$ cat src/rtl/turn_sequencer_if.sv
// Move-request / board-bank bus between the player input logic, the position
// register bank and the turn sequencer.
interface turn_sequencer_if;
   logic        play;
   logic [3:0]  player_pos;
   logic [31:0] board;
   logic [15:0] PL_en;
   logic [15:0] PC_en;
   logic        illegal_move;
   logic        ready;
   logic        game_over;
   logic [1:0]  winner;
   logic        draw;

   modport master (
      output play, player_pos, board,
      input  PL_en, PC_en, illegal_move, ready, game_over, winner, draw
   );

   modport slave (
      input  play, player_pos, board,
      output PL_en, PC_en, illegal_move, ready, game_over, winner, draw
   );
endinterface

$ cat src/rtl/turn_sequencer.sv
// 4x4 tic-tac-toe game-flow controller: validates player moves, issues the
// computer's lowest-empty-cell reply and detects wins and draws.
module turn_sequencer (
   input  logic           clock,
   input  logic           reset,
   turn_sequencer_if.slave bus
);
   localparam int unsigned N_CELLS = 16;
   localparam int unsigned CELL_W  = 2;

   typedef enum logic [2:0] {
      S_IDLE, S_PL_WR, S_PL_CHK, S_PC_WR, S_PC_CHK, S_OVER
   } state_t;

   state_t               r_state, w_state_nxt;
   logic [N_CELLS-1:0]   r_pl_en, w_pl_en_nxt;
   logic [N_CELLS-1:0]   r_pc_en, w_pc_en_nxt;
   logic                 r_illegal, w_illegal_nxt;
   logic                 r_ready, w_ready_nxt;
   logic                 r_game_over, w_game_over_nxt;
   logic [CELL_W-1:0]    r_winner, w_winner_nxt;
   logic                 r_draw, w_draw_nxt;

   logic [N_CELLS-1:0]   w_pl_cells, w_pc_cells, w_empty, w_low_empty;
   logic                 w_full, w_pl_line, w_pc_line;

   // True when the marked cells cover any row, column or diagonal.
   function automatic logic has_line(input logic [N_CELLS-1:0] cells);
      logic hit;
      hit = 1'b0;
      for (int r = 0; r < 4; r++) begin
         hit = hit | (&cells[4*r +: 4]);
         hit = hit | (cells[r] & cells[r+4] & cells[r+8] & cells[r+12]);
      end
      hit = hit | (cells[0] & cells[5] & cells[10] & cells[15]);
      hit = hit | (cells[3] & cells[6] & cells[9]  & cells[12]);
      return hit;
   endfunction

   // Per-cell decode; code 11 is occupied but owned by neither side.
   always_comb begin
      w_pl_cells  = '0;
      w_pc_cells  = '0;
      w_empty     = '0;
      w_low_empty = '0;
      for (int i = 0; i < 16; i++) begin
         w_pl_cells[i] = (bus.board[2*i +: 2] == 2'b01);
         w_pc_cells[i] = (bus.board[2*i +: 2] == 2'b10);
         w_empty[i]    = (bus.board[2*i +: 2] == 2'b00);
      end
      for (int i = 15; i >= 0; i--) begin
         if (w_empty[i]) w_low_empty = N_CELLS'(1) << i;
      end
   end

   assign w_full    = (w_empty == '0);
   assign w_pl_line = has_line(w_pl_cells);
   assign w_pc_line = has_line(w_pc_cells);

   always_ff @(posedge clock or negedge reset) begin
      if (!reset) begin
         r_state     <= S_IDLE;
         r_pl_en     <= '0;
         r_pc_en     <= '0;
         r_illegal   <= 1'b0;
         r_ready     <= 1'b1;
         r_game_over <= 1'b0;
         r_winner    <= 2'b00;
         r_draw      <= 1'b0;
      end else begin
         r_state     <= w_state_nxt;
         r_pl_en     <= w_pl_en_nxt;
         r_pc_en     <= w_pc_en_nxt;
         r_illegal   <= w_illegal_nxt;
         r_ready     <= w_ready_nxt;
         r_game_over <= w_game_over_nxt;
         r_winner    <= w_winner_nxt;
         r_draw      <= w_draw_nxt;
      end
   end

   // Next state and next registered outputs; enables and illegal are pulses.
   always_comb begin
      w_state_nxt   = r_state;
      w_pl_en_nxt   = '0;
      w_pc_en_nxt   = '0;
      w_illegal_nxt = 1'b0;
      w_winner_nxt  = r_winner;
      w_draw_nxt    = r_draw;
      case (r_state)
         S_IDLE: begin
            if (bus.play) begin
               if (w_empty[bus.player_pos]) begin
                  w_pl_en_nxt = N_CELLS'(1) << bus.player_pos;
                  w_state_nxt = S_PL_WR;
               end else begin
                  w_illegal_nxt = 1'b1;
               end
            end
         end
         S_PL_WR: w_state_nxt = S_PL_CHK;
         S_PL_CHK: begin
            if (w_pl_line) begin
               w_winner_nxt = 2'b01;
               w_state_nxt  = S_OVER;
            end else if (w_full) begin
               w_draw_nxt  = 1'b1;
               w_state_nxt = S_OVER;
            end else begin
               w_pc_en_nxt = w_low_empty;
               w_state_nxt = S_PC_WR;
            end
         end
         S_PC_WR: w_state_nxt = S_PC_CHK;
         S_PC_CHK: begin
            if (w_pc_line) begin
               w_winner_nxt = 2'b10;
               w_state_nxt  = S_OVER;
            end else if (w_full) begin
               w_draw_nxt  = 1'b1;
               w_state_nxt = S_OVER;
            end else begin
               w_state_nxt = S_IDLE;
            end
         end
         S_OVER: w_illegal_nxt = bus.play;
         default: w_state_nxt = S_IDLE;
      endcase
      w_ready_nxt     = (w_state_nxt == S_IDLE);
      w_game_over_nxt = (w_state_nxt == S_OVER);
   end

   assign bus.PL_en        = r_pl_en;
   assign bus.PC_en        = r_pc_en;
   assign bus.illegal_move = r_illegal;
   assign bus.ready        = r_ready;
   assign bus.game_over    = r_game_over;
   assign bus.winner       = r_winner;
   assign bus.draw         = r_draw;
endmodule

$ cat src/flat_wrapper.sv
// flat-port wrapper written by rule: the top's interface ports become plain ports
module turn_sequencer_flat 
  (clock, reset, bus_play, bus_player_pos, bus_board, bus_PL_en, bus_PC_en, bus_illegal_move, bus_ready, bus_game_over, bus_winner, bus_draw);
  turn_sequencer_if bus_i ();
  input  logic clock;
  input  logic reset;
  input wire logic [$bits(bus_i.play)-1:0] bus_play;
  input wire logic [$bits(bus_i.player_pos)-1:0] bus_player_pos;
  input wire logic [$bits(bus_i.board)-1:0] bus_board;
  output wire logic [$bits(bus_i.PL_en)-1:0] bus_PL_en;
  output wire logic [$bits(bus_i.PC_en)-1:0] bus_PC_en;
  output wire logic [$bits(bus_i.illegal_move)-1:0] bus_illegal_move;
  output wire logic [$bits(bus_i.ready)-1:0] bus_ready;
  output wire logic [$bits(bus_i.game_over)-1:0] bus_game_over;
  output wire logic [$bits(bus_i.winner)-1:0] bus_winner;
  output wire logic [$bits(bus_i.draw)-1:0] bus_draw;
  assign bus_i.play = bus_play;
  assign bus_i.player_pos = bus_player_pos;
  assign bus_i.board = bus_board;
  assign bus_PL_en = bus_i.PL_en;
  assign bus_PC_en = bus_i.PC_en;
  assign bus_illegal_move = bus_i.illegal_move;
  assign bus_ready = bus_i.ready;
  assign bus_game_over = bus_i.game_over;
  assign bus_winner = bus_i.winner;
  assign bus_draw = bus_i.draw;
  turn_sequencer u_core (.clock(clock), .reset(reset), .bus(bus_i));
endmodule
$ cat config.mk
export PLATFORM = ihp-sg13g2
export DESIGN_NAME = turn_sequencer_flat
export DESIGN_NICKNAME = d
export VERILOG_FILES = /design/src/rtl/turn_sequencer_if.sv /design/src/rtl/turn_sequencer.sv /design/src/flat_wrapper.sv
export SDC_FILE = /design/constraint.sdc
export NUM_CORES = 1
export LEC_CHECK = 0
export ABC_CLOCK_PERIOD_IN_PS = 2300
export BUFFER_PORTS_ARGS = -buffer_cell sg13g2_buf_2
export CORE_MARGIN = 30
export CORE_UTILIZATION = 55
export DETAILED_ROUTE_END_ITERATION = 8
export HOLD_SLACK_MARGIN = 0.12
export MAX_ROUTING_LAYER = Metal4
export PLACE_DENSITY_LB_ADDON = 0.12
export SYNTH_ARGS = -nofsm -noshare
export SYNTH_HDL_FRONTEND = slang
export SYNTH_SLANG_ARGS = --single-unit
$ cat constraint.sdc
create_clock -name clock -period 2.3 [get_ports clock]
set_clock_uncertainty 0.05 [all_clocks]
set_input_delay 0.23 -clock clock [delete_from_list [all_inputs] [get_ports clock]]
set_output_delay 0.23 -clock clock [all_outputs]
set_load 0.05 [all_outputs]
$ cat ihp-sg13g2_excerpts/config.mk
# From ihp-sg13g2/config.mk (excerpt)
# The design's config.mk overrides what is set with ?=.
export DONT_USE_CELLS += \
sg13g2_lgcp_1 \
sg13g2_sighold \
sg13g2_slgcp_1 \
sg13g2_dfrbp_2
export CORE_MARGIN ?= 17.5
export PLACE_DENSITY ?= 0.65
export MIN_ROUTING_LAYER    ?= Metal2
export MAX_ROUTING_LAYER    ?= Metal5
$ cat ihp-sg13g2_excerpts/tech.lef
# From ihp-sg13g2/lef/sg13g2_tech.lef (excerpt)
LAYER Metal1
  TYPE ROUTING ;
  DIRECTION HORIZONTAL ;
  PITCH 0.42 ;
  WIDTH 0.16 ;
END Metal1
LAYER Metal2
  TYPE ROUTING ;
  DIRECTION VERTICAL ;
  PITCH 0.48 ;
  WIDTH 0.20 ;
END Metal2
LAYER Metal3
  TYPE ROUTING ;
  DIRECTION HORIZONTAL ;
  PITCH 0.42 ;
  WIDTH 0.20 ;
END Metal3
LAYER Metal4
  TYPE ROUTING ;
  DIRECTION VERTICAL ;
  PITCH 0.48 ;
  WIDTH 0.20 ;
END Metal4
LAYER Metal5
  TYPE ROUTING ;
  DIRECTION HORIZONTAL ;
  PITCH 0.42 ;
  WIDTH 0.20 ;
END Metal5
# From ihp-sg13g2/lef/sg13g2_stdcell.lef (excerpt)
SITE CoreSite
  CLASS CORE ;
  SIZE 0.48 BY 3.78 ;
END CoreSite
$ cat ihp-sg13g2_excerpts/setRC.tcl
# From ihp-sg13g2/setRC.tcl (excerpt)
# Resistance in kohm and capacitance in pF, per um of wire. Final timing uses extracted values instead.
set_layer_rc -layer Metal2 -resistance 2.53519E-03 -capacitance 1.69121E-04
set_layer_rc -layer Metal3 -resistance 1.54329E-03 -capacitance 1.82832E-04
set_layer_rc -layer Metal4 -resistance 6.31424E-04 -capacitance 1.66454E-04
set_layer_rc -layer Metal5 -resistance 6.84051E-04 -capacitance 8.57431E-05
set_wire_rc -signal -resistance 2.07259E-03 -capacitance 1.73072E-04
set_wire_rc -clock -resistance 2.48603E-03 -capacitance 1.44812E-04
$ cat ihp-sg13g2_excerpts/cells.lib
/* Parts of the Liberty data used for synthesis and timing (excerpt, values as in the source). It
   holds, for a selection of cell families, the type with the most instances after synthesis (run
   1). It also covers part of the worst setup path after layout (run 1). Delay tables are given for
   some arcs of that path, cut to the rows and columns near its slews and loads. Everything else is
   left out. */
/* ihp-sg13g2/lib/sg13g2_stdcell_typ_1p20V_25C.lib */
library (sg13g2_stdcell_typ_1p20V_25C) {
  delay_model : table_lookup;
  capacitive_load_unit (1,pf);
  leakage_power_unit : "1pW";
  time_unit : "1ns";
  voltage_unit : "1V";
  nom_temperature : 25;
  nom_voltage : 1.2;
  operating_conditions (sg13g2_stdcell_typ_1p20V_25C) {
    process : 1;
    temperature : 25;
    voltage : 1.2;
  }
  lu_table_template (TIMING_DELAY_7x7ds1) {
    variable_1 : input_net_transition;
    variable_2 : total_output_net_capacitance;
  }
  cell (sg13g2_and2_1) {
    area : 9.072;
    pin (X) {
      direction : "output";
      function : "(A*B)";
      timing () {
        related_pin : "A";
        timing_sense : positive_unate;
        timing_type : combinational;
        cell_rise (TIMING_DELAY_7x7ds1) {
          index_1 ("0.174, 0.3294, 0.6408");
          index_2 ("0.001, 0.0234");
          values ( \
            "0.119611, 0.190195", \
            "0.149466, 0.222967", \
            "0.189275, 0.270038" \
          );
        }
      }
    }
    pin (A) {
      direction : "input";
      capacitance : 0.00254256;
    }
    pin (B) {
      direction : "input";
      capacitance : 0.00253612;
    }
  }
  cell (sg13g2_dfrbpq_1) {
    area : 48.9888;
    cell_leakage_power : 510.516;
    pin (Q) {
      direction : "output";
      function : "IQ";
    }
    pin (CLK) {
      direction : "input";
      capacitance : 0.00276968;
    }
    pin (D) {
      direction : "input";
      capacitance : 0.00141962;
    }
    pin (RESET_B) {
      direction : "input";
      capacitance : 0.00508666;
    }
    ff (IQ,IQN) {
      clear : "RESET_B'";
      clocked_on : "CLK";
      next_state : "D";
    }
  }
  cell (sg13g2_dlygate4sd3_1) {
    area : 16.3296;
    pin (X) {
      direction : "output";
      function : "A";
      timing () {
        related_pin : "A";
        timing_sense : positive_unate;
        timing_type : combinational;
        cell_rise (TIMING_DELAY_7x7ds1) {
          index_1 ("0.0186, 0.0966, 0.174");
          index_2 ("0.001, 0.0234");
          values ( \
            "0.345051, 0.422955", \
            "0.385669, 0.463611", \
            "0.415674, 0.493533" \
          );
        }
      }
    }
    pin (A) {
      direction : "input";
      capacitance : 0.00150175;
    }
  }
  cell (sg13g2_nand2b_1) {
    area : 9.072;
    cell_leakage_power : 128.618;
    pin (Y) {
      direction : "output";
      function : "!(!A_N*B)";
    }
    pin (A_N) {
      direction : "input";
      capacitance : 0.00224218;
    }
    pin (B) {
      direction : "input";
      capacitance : 0.00302537;
    }
  }
  cell (sg13g2_nand4_1) {
    area : 10.8864;
    pin (Y) {
      direction : "output";
      function : "!(A*B*C*D)";
      timing () {
        related_pin : "B";
        timing_sense : negative_unate;
        timing_type : combinational;
        cell_fall (TIMING_DELAY_7x7ds1) {
          index_1 ("0.0186, 0.0966");
          index_2 ("0.001, 0.0234, 0.039");
          values ( \
            "0.0712232, 0.249198, 0.371532", \
            "0.0971045, 0.281225, 0.404159" \
          );
        }
      }
    }
    pin (A) {
      direction : "input";
      capacitance : 0.00287103;
    }
    pin (B) {
      direction : "input";
      capacitance : 0.00301034;
    }
    pin (C) {
      direction : "input";
      capacitance : 0.00302907;
    }
    pin (D) {
      direction : "input";
      capacitance : 0.00299934;
    }
  }
  cell (sg13g2_nor2_1) {
    area : 7.2576;
    cell_leakage_power : 82.9235;
    pin (Y) {
      direction : "output";
      function : "!(A+B)";
    }
    pin (A) {
      direction : "input";
      capacitance : 0.00304068;
    }
    pin (B) {
      direction : "input";
      capacitance : 0.00291906;
    }
  }
  cell (sg13g2_nor4_1) {
    area : 10.8864;
    pin (Y) {
      direction : "output";
      function : "!(A+B+C+D)";
      timing () {
        related_pin : "D";
        timing_sense : negative_unate;
        timing_type : combinational;
        cell_rise (TIMING_DELAY_7x7ds1) {
          index_1 ("0.174, 0.3294, 0.6408");
          index_2 ("0.001, 0.0234, 0.039");
          values ( \
            "0.114737, 0.393262, 0.577371", \
            "0.142229, 0.450934, 0.636209", \
            "0.181979, 0.553765, 0.752806" \
          );
        }
      }
    }
    pin (A) {
      direction : "input";
      capacitance : 0.00298675;
    }
    pin (B) {
      direction : "input";
      capacitance : 0.003003;
    }
    pin (C) {
      direction : "input";
      capacitance : 0.00297233;
    }
    pin (D) {
      direction : "input";
      capacitance : 0.00283259;
    }
  }
  cell (sg13g2_o21ai_1) {
    area : 9.072;
    cell_leakage_power : 126.64;
    pin (Y) {
      direction : "output";
      function : "!((A1+A2)*B1)";
    }
    pin (A1) {
      direction : "input";
      capacitance : 0.00337155;
    }
    pin (A2) {
      direction : "input";
      capacitance : 0.0033406;
    }
    pin (B1) {
      direction : "input";
      capacitance : 0.00320963;
    }
  }
}
# ---- Word-level counts from Yosys, hierarchy flattened
# Index checks and enable logic that the tools add are counted.
dict set report word_totals {
  regBits 41
  output_inout_bits 38
}
dict set report classes {
  n_lt_le_gt_ge 1
  n_eq_ne 42
  shifts 1
  mux 41
  bitwise_logic 54
  reduce_logical 30
}
# operator n
set ops {}
lappend ops {{$mux 16} 22}
lappend ops {{$and 1x1->1} 36}
lappend ops {{$eq 2x1->1 const B} 16}
lappend ops {{$eq 2x2->1 const B} 16}
lappend ops {{$logic_not 2->1} 16}
lappend ops {{$reduce_and 4->1} 8}
lappend ops {{$mux 3} 6}
lappend ops {{$or 1x1->1} 18}
lappend ops {{$pmux 3 s6} 1}
lappend ops {{$logic_not 16->1} 1}
lappend ops {{$shl 1x4->16 const A} 1}
lappend ops {{$eq 3x3->1 const B} 3}
lappend ops {{$eq 3x2->1 const B} 2}
lappend ops {{$logic_not 3->1} 2}
lappend ops {{$mux 1} 6}
lappend ops {{$reduce_and 3->1} 2}
lappend ops {{$lt 4x5->1 const B} 1}
lappend ops {{$bmux 1 s4} 1}
lappend ops {{$mux 2} 2}
lappend ops {{$ne 2x1->1 const B} 2}
lappend ops {{$ne 2x2->1 const B} 2}
lappend ops {{$pmux 1 s2} 2}
lappend ops {{$pmux 2 s2} 1}
lappend ops {{$eq 3x1->1 const B} 1}
lappend ops {{$reduce_bool 2->1} 1}

# ---- Logic depth before layout (Yosys ltp)
# Gate-level depths: netlist (run 1).
dict set report logic_depth {
  ltp_word 20
  mapped_depth 7
  ltp_nobuf 6
}

# ---- Least setup slack after synthesis (run 1)
# Ideal clock, no wire load.
dict set report synth_timing {
  path_kind {input-to-reg}
  from {input bus_board[18]}
  to {register u_core.r_pc_en[11], in the netlist u_core.bus.PC_en[11]}
  arrival_ps 1003
  path_slack_ps 1101
  path_stages 6
  path_buffers 0
  cell_sequence {nor2b_2 -> nand4_1 -> nand4_1 -> nor3_2 -> nand4_1 -> nor4_1}
}
dict set report synth_via {
  elab_chain_len 14
  word_cells_on_any_way 28
}
# item line
set synth_lines {}
lappend synth_lines {{start: declaration} flat_wrapper.sv:9} ;# input wire logic [$bits(bus_i.board)-1:0] bus_board;
lappend synth_lines {{$logic_not 2->1} turn_sequencer.sv:49} ;# w_empty[i] = (bus.board[2*i +: 2] == 2'b00);
lappend synth_lines {{$mux 16 (10 in a row)} turn_sequencer.sv:52} ;# if (w_empty[i]) w_low_empty = N_CELLS'(1) << i;
lappend synth_lines {{$mux 16} turn_sequencer.sv:106} ;# end else if (w_full) begin
lappend synth_lines {{$mux 16 *} turn_sequencer.sv:103} ;# if (w_pl_line) begin
lappend synth_lines {{$mux 16 *} turn_sequencer.sv:90} ;# case (r_state)
lappend synth_lines {{net u_core.w_pc_en_nxt[11]} turn_sequencer.sv:17} ;# logic [N_CELLS-1:0] r_pc_en, w_pc_en_nxt;
lappend synth_lines {{end signal: assignment} turn_sequencer.sv:73} ;# r_pc_en <= w_pc_en_nxt;
lappend synth_lines {{end: declaration} turn_sequencer.sv:17}
# The timed path passes the listed nets; every way through them passes the cells marked *.
# A chain may end at the register's enable or synchronous reset.

# ---- Worst setup path in the final report (run 1)
dict set report layout_timing {
  from {input bus_board[2]}
  to {register u_core.r_pc_en[11], in the netlist u_core.bus.PC_en[11]}
}
dict set report layout_via {
  elab_chain_len 13
  word_cells_on_any_way 21
}
# item line
set layout_lines {}
lappend layout_lines {{$eq 2x1->1} turn_sequencer.sv:47} ;# w_pl_cells[i] = (bus.board[2*i +: 2] == 2'b01);
lappend layout_lines {{$reduce_and 4->1 / $and 1x1->1 (equally long branches)} {turn_sequencer.sv:32, turn_sequencer.sv:33}}
lappend layout_lines {{$or 1x1->1 / $and 1x1->1 (equally long branches)} turn_sequencer.sv:33} ;# hit = hit | (cells[r] & cells[r+4] & cells[r+8] & cells[r+12]);
lappend layout_lines {{$or 1x1->1 / $and 1x1->1 (equally long branches)} {turn_sequencer.sv:32, turn_sequencer.sv:33}}
lappend layout_lines {{$or 1x1->1} turn_sequencer.sv:33}
lappend layout_lines {{$or 1x1->1} turn_sequencer.sv:32} ;# hit = hit | (&cells[4*r +: 4]);
lappend layout_lines {{$or 1x1->1} turn_sequencer.sv:33}
lappend layout_lines {{$or 1x1->1} turn_sequencer.sv:32}
lappend layout_lines {{$or 1x1->1} turn_sequencer.sv:33}
lappend layout_lines {{$or 1x1->1} turn_sequencer.sv:35} ;# hit = hit | (cells[0] & cells[5] & cells[10] & cells[15]);
lappend layout_lines {{$or 1x1->1} turn_sequencer.sv:36} ;# hit = hit | (cells[3] & cells[6] & cells[9] & cells[12]);
lappend layout_lines {{$mux 16 *} turn_sequencer.sv:103}
lappend layout_lines {{$mux 16 *} turn_sequencer.sv:90}
lappend layout_lines {{net u_core.w_pc_en_nxt[11]} turn_sequencer.sv:17}
# Marks and branches as above.

# ---- The excerpt's cells in the synthesized netlist (run 1)
# cell n area_um2
set synth_cell_usage {}
lappend synth_cell_usage {dfrbpq_1 41 2008.5}
lappend synth_cell_usage {nor2_1 31 225.0}
lappend synth_cell_usage {nand2b_1 23 208.7}
lappend synth_cell_usage {nand4_1 16 174.2}
lappend synth_cell_usage {nor4_1 15 163.3}
lappend synth_cell_usage {o21ai_1 10 90.7}
lappend synth_cell_usage {and2_1 5 45.4}
lappend synth_cell_usage {{other types (19)} 98 983.4}
lappend synth_cell_usage {{all cells} 239 3899.1}

# ---- Slew, load and delay along the final worst setup path (run 1)
# With extracted wires. A load is pins plus wire; the timer also models wire resistance, so a delay can differ from the table's value at that load.
dict set report layout_launch {
  path_kind {input-to-reg}
  port_arrival_ns 0.2300
}
# cell pins edge_in_out wire_delay_in_ns input_transition_ns fanout load_pF arc_delay_ns out_arrival_ns
set layout_arcs {}
lappend layout_arcs {dlygate4sd3_1 A->X rise->rise 0.0000 0.0001 1 0.0071 0.3566 0.5867}
lappend layout_arcs {buf_2 A->X rise->rise 0.0001 0.0489 4 0.0149 0.0919 0.6787}
lappend layout_arcs {nor2_1 B->Y rise->fall 0.0001 0.0415 5 0.0214 0.0819 0.7607}
lappend layout_arcs {nor4_1 B->Y fall->rise 0.0000 0.0785 3 0.0176 0.3291 1.0898}
lappend layout_arcs {and2_1 A->X rise->rise 0.0003 0.3410 2 0.0095 0.1790 1.2691}
lappend layout_arcs {nand4_1 B->Y rise->fall 0.0000 0.0586 5 0.0194 0.2331 1.5023}
lappend layout_arcs {nor4_1 D->Y fall->rise 0.0003 0.2620 1 0.0024 0.1481 1.6507}
lappend layout_arcs {dlygate4sd3_1 A->X rise->rise 0.0000 0.1356 1 0.0040 0.4114 2.0621}
dict set report layout_path_end {
  arrival_ns 2.0621
  required_time_ns 2.3559
  path_slack_ns 0.2938
}

==> flow_summary.yaml, run 1 <==
logic_synthesis:
  synth-compound-area-share_pct: 4.89
  ys_seq_elements: 41
  synthXorXnorAreaFrac_pct: 0
  synth.area.top_cells: "dfrbpq_1 (52%), nor2_1 (5.8%), nand2b_1 (5.4%)"
  ys_seq_area_share_pct: 51.5
  syn_avg_cell_area_sq_um: 16.3
  synthSimpleGateAreaFrac_pct: 40.3
  syn-num-nets: 278
  yosysTopAreaCell: "dfrbpq_1"
  synth_area_sq_um: 3900
  postSynthCellCount: 239
  yosysTopAreaCellShare_pct: 51.5
  synth_comb_area_leader: "simple AND/OR/NAND/NOR gates"
  synth_mux_area_share_pct: 1.95
  synth.distinct_cells: 26
  yosys_warnings: 1
setup_path:
  path_max_fanout: 5
  critical_path_class: "in2reg"
  end_kind: "flop"
  r2r-start: "u_core.r_state[0]"
  cp_data_required_time_ps: 2360
  rr_worst_depth: 6
  cp_data_arrival_time_ps: 2060
  start_kind: "primary input"
  r2r_setup_slack_ps: 650
  timing.rr.end: "u_core.bus.PC_en[11]"
timing:
  hold_viol_final: 0
  drv_fanout: 0
  slew_viol_final: 0
  tightest_slew_ps: 341
  rsz0062_at_grt: "false"
  worst_slack_ps: 294
  period_share_pct: 87.2
  setup_tns_ps: 0
  max_clock_freq_ghz: 0.498
  max_slew_margin_pct: 86.4
  fin_crit_ps: 2010
  setup_violations: 0
die:
  die_area_sq_um: 20800
  coreArea_sq_um: 6950
  dieHeight_um: 144
  start_util_pct: 56.1
  rows: 22
  tap_cells: 0
  die_w_um: 144
  ios: 77
clocking:
  path_clk_slew_ps: 40
  cts_tree: "done"
  clk_latency_ps: 230
  cts_setup_buffers: 0
  cts_made_buffers: 9
  cts_buffer_depth: 2
  clockRootBuffer: "buf_4"
  cts.sink_count: 41
  htreeDepth: 3
cells_and_area:
  drive_above_1_share_pct: 26.4
  fillCellCount: 346
  final_nets: 386
  n_antenna_cell: 0
  final_core_util_pct: 72.6
  final_common_cell: "buf_2"
  area_growth_pct: 29.4
  regArea_sq_um: 2010
  multiInputGateArea_sq_um: 1840
  layout_common_cells: "buf_2 (76), dfrbpq_1 (41), nor2_1 (31)"
  fin_cells: 352
routing:
  routed_wl_mm: 9.72
  route.detailed.drc: 0
  via_per_inst: 6.02
  metal4WireLength_um: 286
  antenna_left: 0
  maxUsedRoutingLayer: "Metal4"
  wl_metal2_mm: 5.27
  drt-pass1-iter-count: 4
  dr_wl_metal3_mm: 4.16
  drtIter0Drc: 177
  wire_per_inst_um: 27.6
  vias: 2119
min_path:
  hp-class: "in2reg"
  holdPathEnd: "u_core.bus.PL_en[11]"
  min_path_cells: 2
  min_from: "bus_player_pos[2]"
placement:
  gp_congestion: 0.655
  dp_hpwl_mm: 7.95
  dp_cells: 321
  place_ws_ps: 771
  portBuffers: 76
pwr:
  finalPower_mw: 1.39
  powerDensity_nw_per_um2: 275
  p_leak_nw: 146
  ir_drop_mv: 4.89
global_routing:
  grt_pass1_vias: 2144
  grt_antenna_before_repair: 0
  grt_pass1_wl_mm: 14.4
  grt_start_max_net_pins: 9
  grtUsageTotal_pct: 8.59
  gr-total-overflow: 0
run_status:
  status: "finished, final reports clean"
run:
  maxCapViolCount: 0
[where the power goes]
| part | switching (mW) | internal, mW | total [mW] |
|---|---|---|---|
| Clock | 0.161 | 0.153 | 0.313 |
| Sequential | 0.000163 | 0.949 | 0.949 |
| Combinational | 0.0688 | 0.0567 | 0.125 |
| Total | 0.230 | 1.16 | 1.39 |
[through the flow]
| stage | area [sq um] | hold slack [ps] |
|---|---|---|
| after CTS | 5010 | 122 |
| final | 5040 | 154 |
| after global placement | 4630 | 255 |
| after floorplan | 3900 | 238 |
| after global routing | 5040 | 135 |
| after detailed placement | 4630 | 258 |
[cells by family after synthesis]
group | after synthesis
DFF | 41
buffers and inverters | 9
AOI/OAI and AO/OA | 18
and+or+nand+nor | 169
muxes | 2
[worst max-delay path, cell delays in order]
cell           delay (ps)
dlygate4sd3_1         360
buf_2                  90
nor2_1                 80
nor4_1                330
and2_1                180
nand4_1               230
nor4_1                150
dlygate4sd3_1         410
[layout make-up]
class | instances | share of cell area, %
Timing Repair Buffer | 99 | 19.7
Inverter | 7 | 0.755
Sequential cell | 41 | 39.8
Multi-Input combinational cell | 189 | 36.4
Clock buffer | 9 | 2.59
Clock inverter | 7 | 0.755
[synth_stat cells (all sizes together)]
| master | number |
|---|---|
| dfrbpq | 41 |
| nor2 | 31 |
| nor2b | 27 |
| nand2b | 23 |
| nor3 | 20 |
| nand4 | 16 |
| nor4 | 15 |
| nand2 | 10 |
| nand3 | 10 |
| o21ai | 10 |
| inv | 7 |
| or2 | 6 |
| and2 | 5 |
| a21o | 3 |
| a221oi | 3 |
| nand3b | 3 |
| a21oi | 2 |
| buf | 2 |
| mux4 | 2 |
| and3 | 1 |
| and4 | 1 |
| or4 | 1 |
[metal layers]
layer	GRT usage, %	up-vias
Metal1	-	1109
Metal2	15.7	955
Metal3	9.53	55
Metal4	0.276	0
Metal5	-	-
[registers in the layout (all words and copies together), names as in the netlist]
| name | flops |
|---|---|
| u_core.bus.ready | 1 |
| u_core.r_state | 3 |
| u_core.bus.illegal_move | 1 |
| u_core.bus.PL_en | 16 |
| u_core.bus.game_over | 1 |
| u_core.bus.PC_en | 16 |
| u_core.bus.draw | 1 |
| u_core.bus.winner | 2 |
[worst max-delay path by stage]
stage | start | endpoint | slack (ps) | cells after the start
floorplan | bus_board[18] | u_core.bus.PC_en[11] | 1100 | 6
CTS | bus_board[20] | u_core.bus.PC_en[11] | 340 | 9
detailed placement | bus_board[20] | u_core.bus.PC_en[12] | 770 | 7
finish | bus_board[2] | u_core.bus.PC_en[11] | 290 | 8
global route | bus_board[2] | u_core.bus.PC_en[2] | 170 | 9
global placement | bus_player_pos[0] | u_core.bus.PL_en[12] | 790 | 8
[timing repair]
action	CTS	global route
hold buffers	13	2
resized for setup	0	0
endpoints found under the hold margin	9	1
(Power assumes the default switching activity.)
==> run 2: changes to the inputs <==
--- a/config.mk
+++ b/config.mk
@@ -5,7 +5,7 @@
 export SDC_FILE = /design/constraint.sdc
 export NUM_CORES = 1
 export LEC_CHECK = 0
-export ABC_CLOCK_PERIOD_IN_PS = 2300
+export ABC_CLOCK_PERIOD_IN_PS = 2600
 export BUFFER_PORTS_ARGS = -buffer_cell sg13g2_buf_2
 export CORE_MARGIN = 30
 export CORE_UTILIZATION = 55
==> constraint.sdc (replaced) <==
create_clock -name clock -period 2.6 [get_ports clock]
set_clock_uncertainty 0.05 [all_clocks]
set_input_delay 0.26 -clock clock [delete_from_list [all_inputs] [get_ports clock]]
set_output_delay 0.26 -clock clock [all_outputs]
set_load 0.05 [all_outputs]
==> flow_summary.yaml, run 2 (same netlist as run 1, synthesis figures left out) <==
die:
  coreArea_sq_um: 6950
  die_w_um: 144
  start_util_pct: 56.1
  tap_cells: 0
  rows: 22
  die_area_sq_um: 20800
  dieHeight_um: 144
  ios: 77
clocking:
  cts.sink_count: 41
  cts_made_buffers: 9
  clockRootBuffer: "buf_4"
  cts_buffer_depth: 2
  htreeDepth: 3
  clk_latency_ps: 230
  cts_resized: 0
  cts_tree: "done"
  path_clk_slew_ps: 50
setup_path:
  cp_data_required_time_ps: 2650
  critical-path-top-delay-family: "simple AND/OR/NAND/NOR gates"
  crit_path_cell_trace: "dlygate4sd3_1 -> buf_2 -> nor2b_1 -> nand4_1 -> nand4_1 -> nor3_2 -> nand4_1 -> nor4_1 -> dlygate4sd3_1"
  cp_num_buf_inv: 3
  critPathMaxStageDelay_ps: 420
  end_kind: "flop"
  critPathMostFrequentCell: "nand4_1"
  crit_path_top_delay_cell: "dlygate4sd3_1"
  start_kind: "primary input"
  cp_data_arrival_time_ps: 2140
  path_max_fanout: 7
  critical_path_class: "in2reg"
timing:
  tightest_slew_ps: 321
  max_slew_margin_pct: 87.2
  fin_crit_ps: 2090
  hold_viol_final: 0
  setup_violations: 0
  worst_slack_ps: 512
  slew_viol_final: 0
  period_share_pct: 80.3
  rsz0062_at_grt: "false"
  max_clock_freq_ghz: 0.479
  drv_fanout: 0
  setup_tns_ps: 0
cells_and_area:
  final_core_util_pct: 71.0
  fin_cells: 345
  stdcell_area_sq_um: 4930
  final_nets: 379
  final_common_cell: "buf_2"
  regArea_sq_um: 2010
  drive_above_1_share_pct: 27.0
  n_antenna_cell: 0
  area_growth_pct: 26.4
  fillCellCount: 352
  multiInputGateArea_sq_um: 1840
  layout_common_cells: "buf_2 (76), dfrbpq_1 (41), nor2_1 (31)"
run:
  maxCapViolCount: 0
run_status:
  status: "finished, final reports clean"
pwr:
  ir_drop_mv: 1.30
  powerDensity_nw_per_um2: 250
  p_leak_nw: 151
global_routing:
  grt_pass1_vias: 2102
  grt_antenna_before_repair: 0
  grtUsageTotal_pct: 8.49
  grt_start_max_net_pins: 9
  gr-total-overflow: 0
  grt_pass1_wl_mm: 14.1
placement:
  portBuffers: 76
  place_ws_ps: 1040
  dpl_cell_area_sq_um: 4630
  dp_hpwl_mm: 7.90
  dp_cells: 321
  gp_congestion: 0.645
routing:
  route.detailed.drc: 0
  via_per_inst: 6.12
  routed_wl_mm: 9.72
  vias: 2113
  antenna_left: 0
  wire_per_inst_um: 28.2
  drt-pass1-iter-count: 4
  drtIter0Drc: 98
min_path:
  hp-class: "in2reg"
==> run 2: cell types whose count changed in the layout (fill, tap and decap cells not counted) <==
cell	previous run	this run
dlygate4sd3_1	15	8
==> run 2: per-stage QoR <==
stage	power (mW)	hold WS, ps
CTS	1.24	122
detailed placement	0.952	258
global placement	0.950	256
finish	1.23	139
floorplan	0.901	242
global route	1.27	121
==> run 2: worst reg2reg max path: cells and delay by family (launching register included) <==
| kind | cells | stage delay [ps] |
|---|---|---|
| DFF | 1 | 210 |
| and+or+nand+nor | 4 | 840 |
| buffers and inverters | 2 | 520 |
==> run 2: final cells by class <==
class / count / share of cell area (%)
sequential: 41 / 40.7
multi-input combinational: 189 / 37.2
timing repair buffer: 92 / 17.8
clock buffer: 9 / 2.65
clock inverter: 7 / 0.773
inverter: 7 / 0.773
==> run 2: power breakdown <==
group | switching, mW | internal, mW | total [mW]
sequential | 0.000172 | 0.839 | 0.839
combinational | 0.0613 | 0.0493 | 0.111
clock | 0.147 | 0.135 | 0.283
==> run 2: path summary, 6_finish.rpt <==
| path | to | cells past startpoint | slack, ps | from |
|---|---|---|---|---|
| worst min register to register | u_core.bus.draw | 1 | 270 | u_core.bus.draw |
| worst max register to register | u_core.bus.PC_en[11] | 6 | 880 | u_core.r_state[0] |
| worst max-delay path | u_core.bus.PC_en[11] | 9 | 510 | bus_board[16] |
| min in group asynchronous | u_core.bus.PC_en[14] | 1 | 200 | reset |
| max in group asynchronous | u_core.bus.PL_en[13] | 4 | 1590 | reset |
| worst min-delay path | u_core.bus.PC_en[6] | 2 | 140 | bus_board[13] |
==> run 2: routing by layer <==
metal | GRT usage (%) | up-vias | wire length, um
Metal1 | - | 1092 | -
Metal5 | - | - | 0
Metal4 | 0 | 0 | 186
Metal2 | 15.9 | 970 | 5350
Metal3 | 9.34 | 51 | 4180
==> run 2: repair_timing <==
item                      CTS  global route
setup buffers               0             0
hold endpoints to repair    4             3
hold buffers                4             4
==> run 3: changes to the inputs <==
--- a/config.mk
+++ b/config.mk
@@ -5,10 +5,10 @@
 export SDC_FILE = /design/constraint.sdc
 export NUM_CORES = 1
 export LEC_CHECK = 0
-export ABC_CLOCK_PERIOD_IN_PS = 2600
+export ABC_CLOCK_PERIOD_IN_PS = 1800
 export BUFFER_PORTS_ARGS = -buffer_cell sg13g2_buf_2
 export CORE_MARGIN = 30
-export CORE_UTILIZATION = 55
+export CORE_UTILIZATION = 47
 export DETAILED_ROUTE_END_ITERATION = 8
 export HOLD_SLACK_MARGIN = 0.12
 export MAX_ROUTING_LAYER = Metal4
==> constraint.sdc (replaced) <==
create_clock -name clock -period 1.8 [get_ports clock]
set_clock_uncertainty 0.05 [all_clocks]
set_input_delay 0.18 -clock clock [delete_from_list [all_inputs] [get_ports clock]]
set_output_delay 0.18 -clock clock [all_outputs]
set_load 0.05 [all_outputs]
==> flow_summary.yaml, run 3 (same netlist as run 1, synthesis figures left out) <==
cells_and_area:
  n_antenna_cell: 0
  fillCellCount: 442
  final_common_cell: "buf_2"
  layout_common_cells: "buf_2 (77), dfrbpq_1 (41), nor2_1 (31)"
  final_nets: 390
  area_growth_pct: 31.3
  drive_above_1_share_pct: 26.4
timing:
  setup_tns_ps: 0
  period_share_pct: 90.7
  rsz0062_at_grt: "false"
  setup_violations: 0
  drv_fanout: 0
  slew_viol_final: 0
  fin_crit_ps: 1630
  max_slew_margin_pct: 86.6
  tightest_slew_ps: 337
  max_clock_freq_ghz: 0.612
  hold_viol_final: 0
clocking:
  cts.sink_count: 41
  cts_tree: "done"
  clk_latency_ps: 220
  cts_resized: 0
  ctsHoldBuffers: 20
  cts_buffer_depth: 2
  clockRootBuffer: "buf_4"
  cts_setup_buffers: 0
  path_clk_slew_ps: 40
  htreeDepth: 3
  cts_made_buffers: 9
placement:
  gp_congestion: 0.693
  portBuffers: 76
  dp_hpwl_mm: 7.96
routing:
  antenna_left: 0
  dr_wl_metal3_mm: 4.12
  wl_metal2_mm: 5.22
  route.detailed.drc: 0
  wire_per_inst_um: 27.6
  drt-pass1-iter-count: 4
  drtIter0Drc: 144
  routed_wl_mm: 9.81
  metal4WireLength_um: 466
  via_per_inst: 5.99
  vias: 2133
setup_path:
  critical_path_class: "in2reg"
  path_max_fanout: 7
  critical-path-top-delay-family: "simple AND/OR/NAND/NOR gates"
  cp_data_arrival_time_ps: 1660
  crit_path_cell_trace: "dlygate4sd3_1 -> buf_2 -> nor2b_2 -> nand4_1 -> nand4_1 -> nor3_2 -> nand4_1 -> nor3_1"
  critPathMaxStageDelay_ps: 360
  cp_num_buf_inv: 2
  critPathMostFrequentCell: "nand4_1"
  start_kind: "primary input"
  crit_path_top_delay_cell: "dlygate4sd3_1"
  cp_data_required_time_ps: 1820
  end_kind: "flop"
global_routing:
  grtUsageTotal_pct: 8.09
  grt_pass1_vias: 2100
  grt_antenna_before_repair: 0
  grt_start_max_net_pins: 9
  gr-total-overflow: 0
  grt_pass1_wl_mm: 14.1
min_path:
  hp-class: "in2reg"
run:
  maxCapViolCount: 0
die:
  start_util_pct: 47.4
  ios: 77
  die_area_sq_um: 22800
  coreArea_sq_um: 8230
  dieHeight_um: 151
  rows: 24
  tap_cells: 0
  die_w_um: 151
pwr:
  finalPower_mw: 1.79
  p_leak_nw: 224
  ir_drop_mv: 4.40
  powerDensity_nw_per_um2: 349
run_status:
  status: "finished, final reports clean"
-- run 3: cell count changes in the layout (fill, tap and decap cells not counted), sizes merged --
cell,before,now
buf,93,92
dlygate4sd3,8,20
-- run 3: final timing paths --
kind                              startpoint                   end  slack, ps  depth (start not counted)
setup / recovery               bus_board[20]  u_core.bus.PC_en[10]        170                          8
hold / removal                 bus_board[28]  u_core.bus.PC_en[14]        140                          3
setup reg to reg           u_core.r_state[0]  u_core.bus.PC_en[10]        470                          5
hold reg to reg              u_core.bus.draw       u_core.bus.draw        270                          1
max in group asynchronous              reset     u_core.r_state[1]        760                          4
min in group asynchronous              reset   u_core.bus.PC_en[8]        500                          2
-- run 3: metal layers --
layer / track usage [%] / vias to the layer above / part of all wire [%]
Metal5: - / - / 0
Metal4: 0.124 / 0 / 4.7
Metal3: 8.83 / 69 / 42
Metal2: 15.1 / 952 / 53
Metal1: - / 1112 / -
-- run 3: layout make-up --
class	count	area, sq um	share of cell area [%]
multi-input cells	189	1840	35.9
flip-flops and latches	41	2010	39.2
clock inverters	7	38.1	0.744
repair buffers	103	1070	20.9
clock buffers	9	131	2.55
inverters	7	38.1	0.744
-- run 3: worst register-to-register path, stage by stage, from the launching register on --
cell	delay, ps
dfrbpq_1	210
inv_1	90
nand4_1	120
nor3_2	210
nand4_1	320
nor3_1	180
-- run 3: report_power, final --
group | internal (mW) | total [mW] | switching, mW
Clock | 0.195 | 0.401 | 0.206
Combinational | 0.0862 | 0.176 | 0.0895
Sequential | 1.21 | 1.21 | 0.000190
-- run 3: stage by stage --
step / cell area [sq um] / hold slack (ps) / util [%] / instances / setup WS, ps
final: 5120 / 137 / 62.2 / 356 / 167
after global routing: 5120 / 125 / 62.2 / 356 / 36.0
after CTS: 5120 / 126 / 62.2 / 356 / 229
after detailed placement: 4620 / 255 / 56.2 / 320 / 361
after global placement: 4620 / 258 / 56.2 / 320 / 359
after floorplan: 3900 / 188 / - / 239 / 651
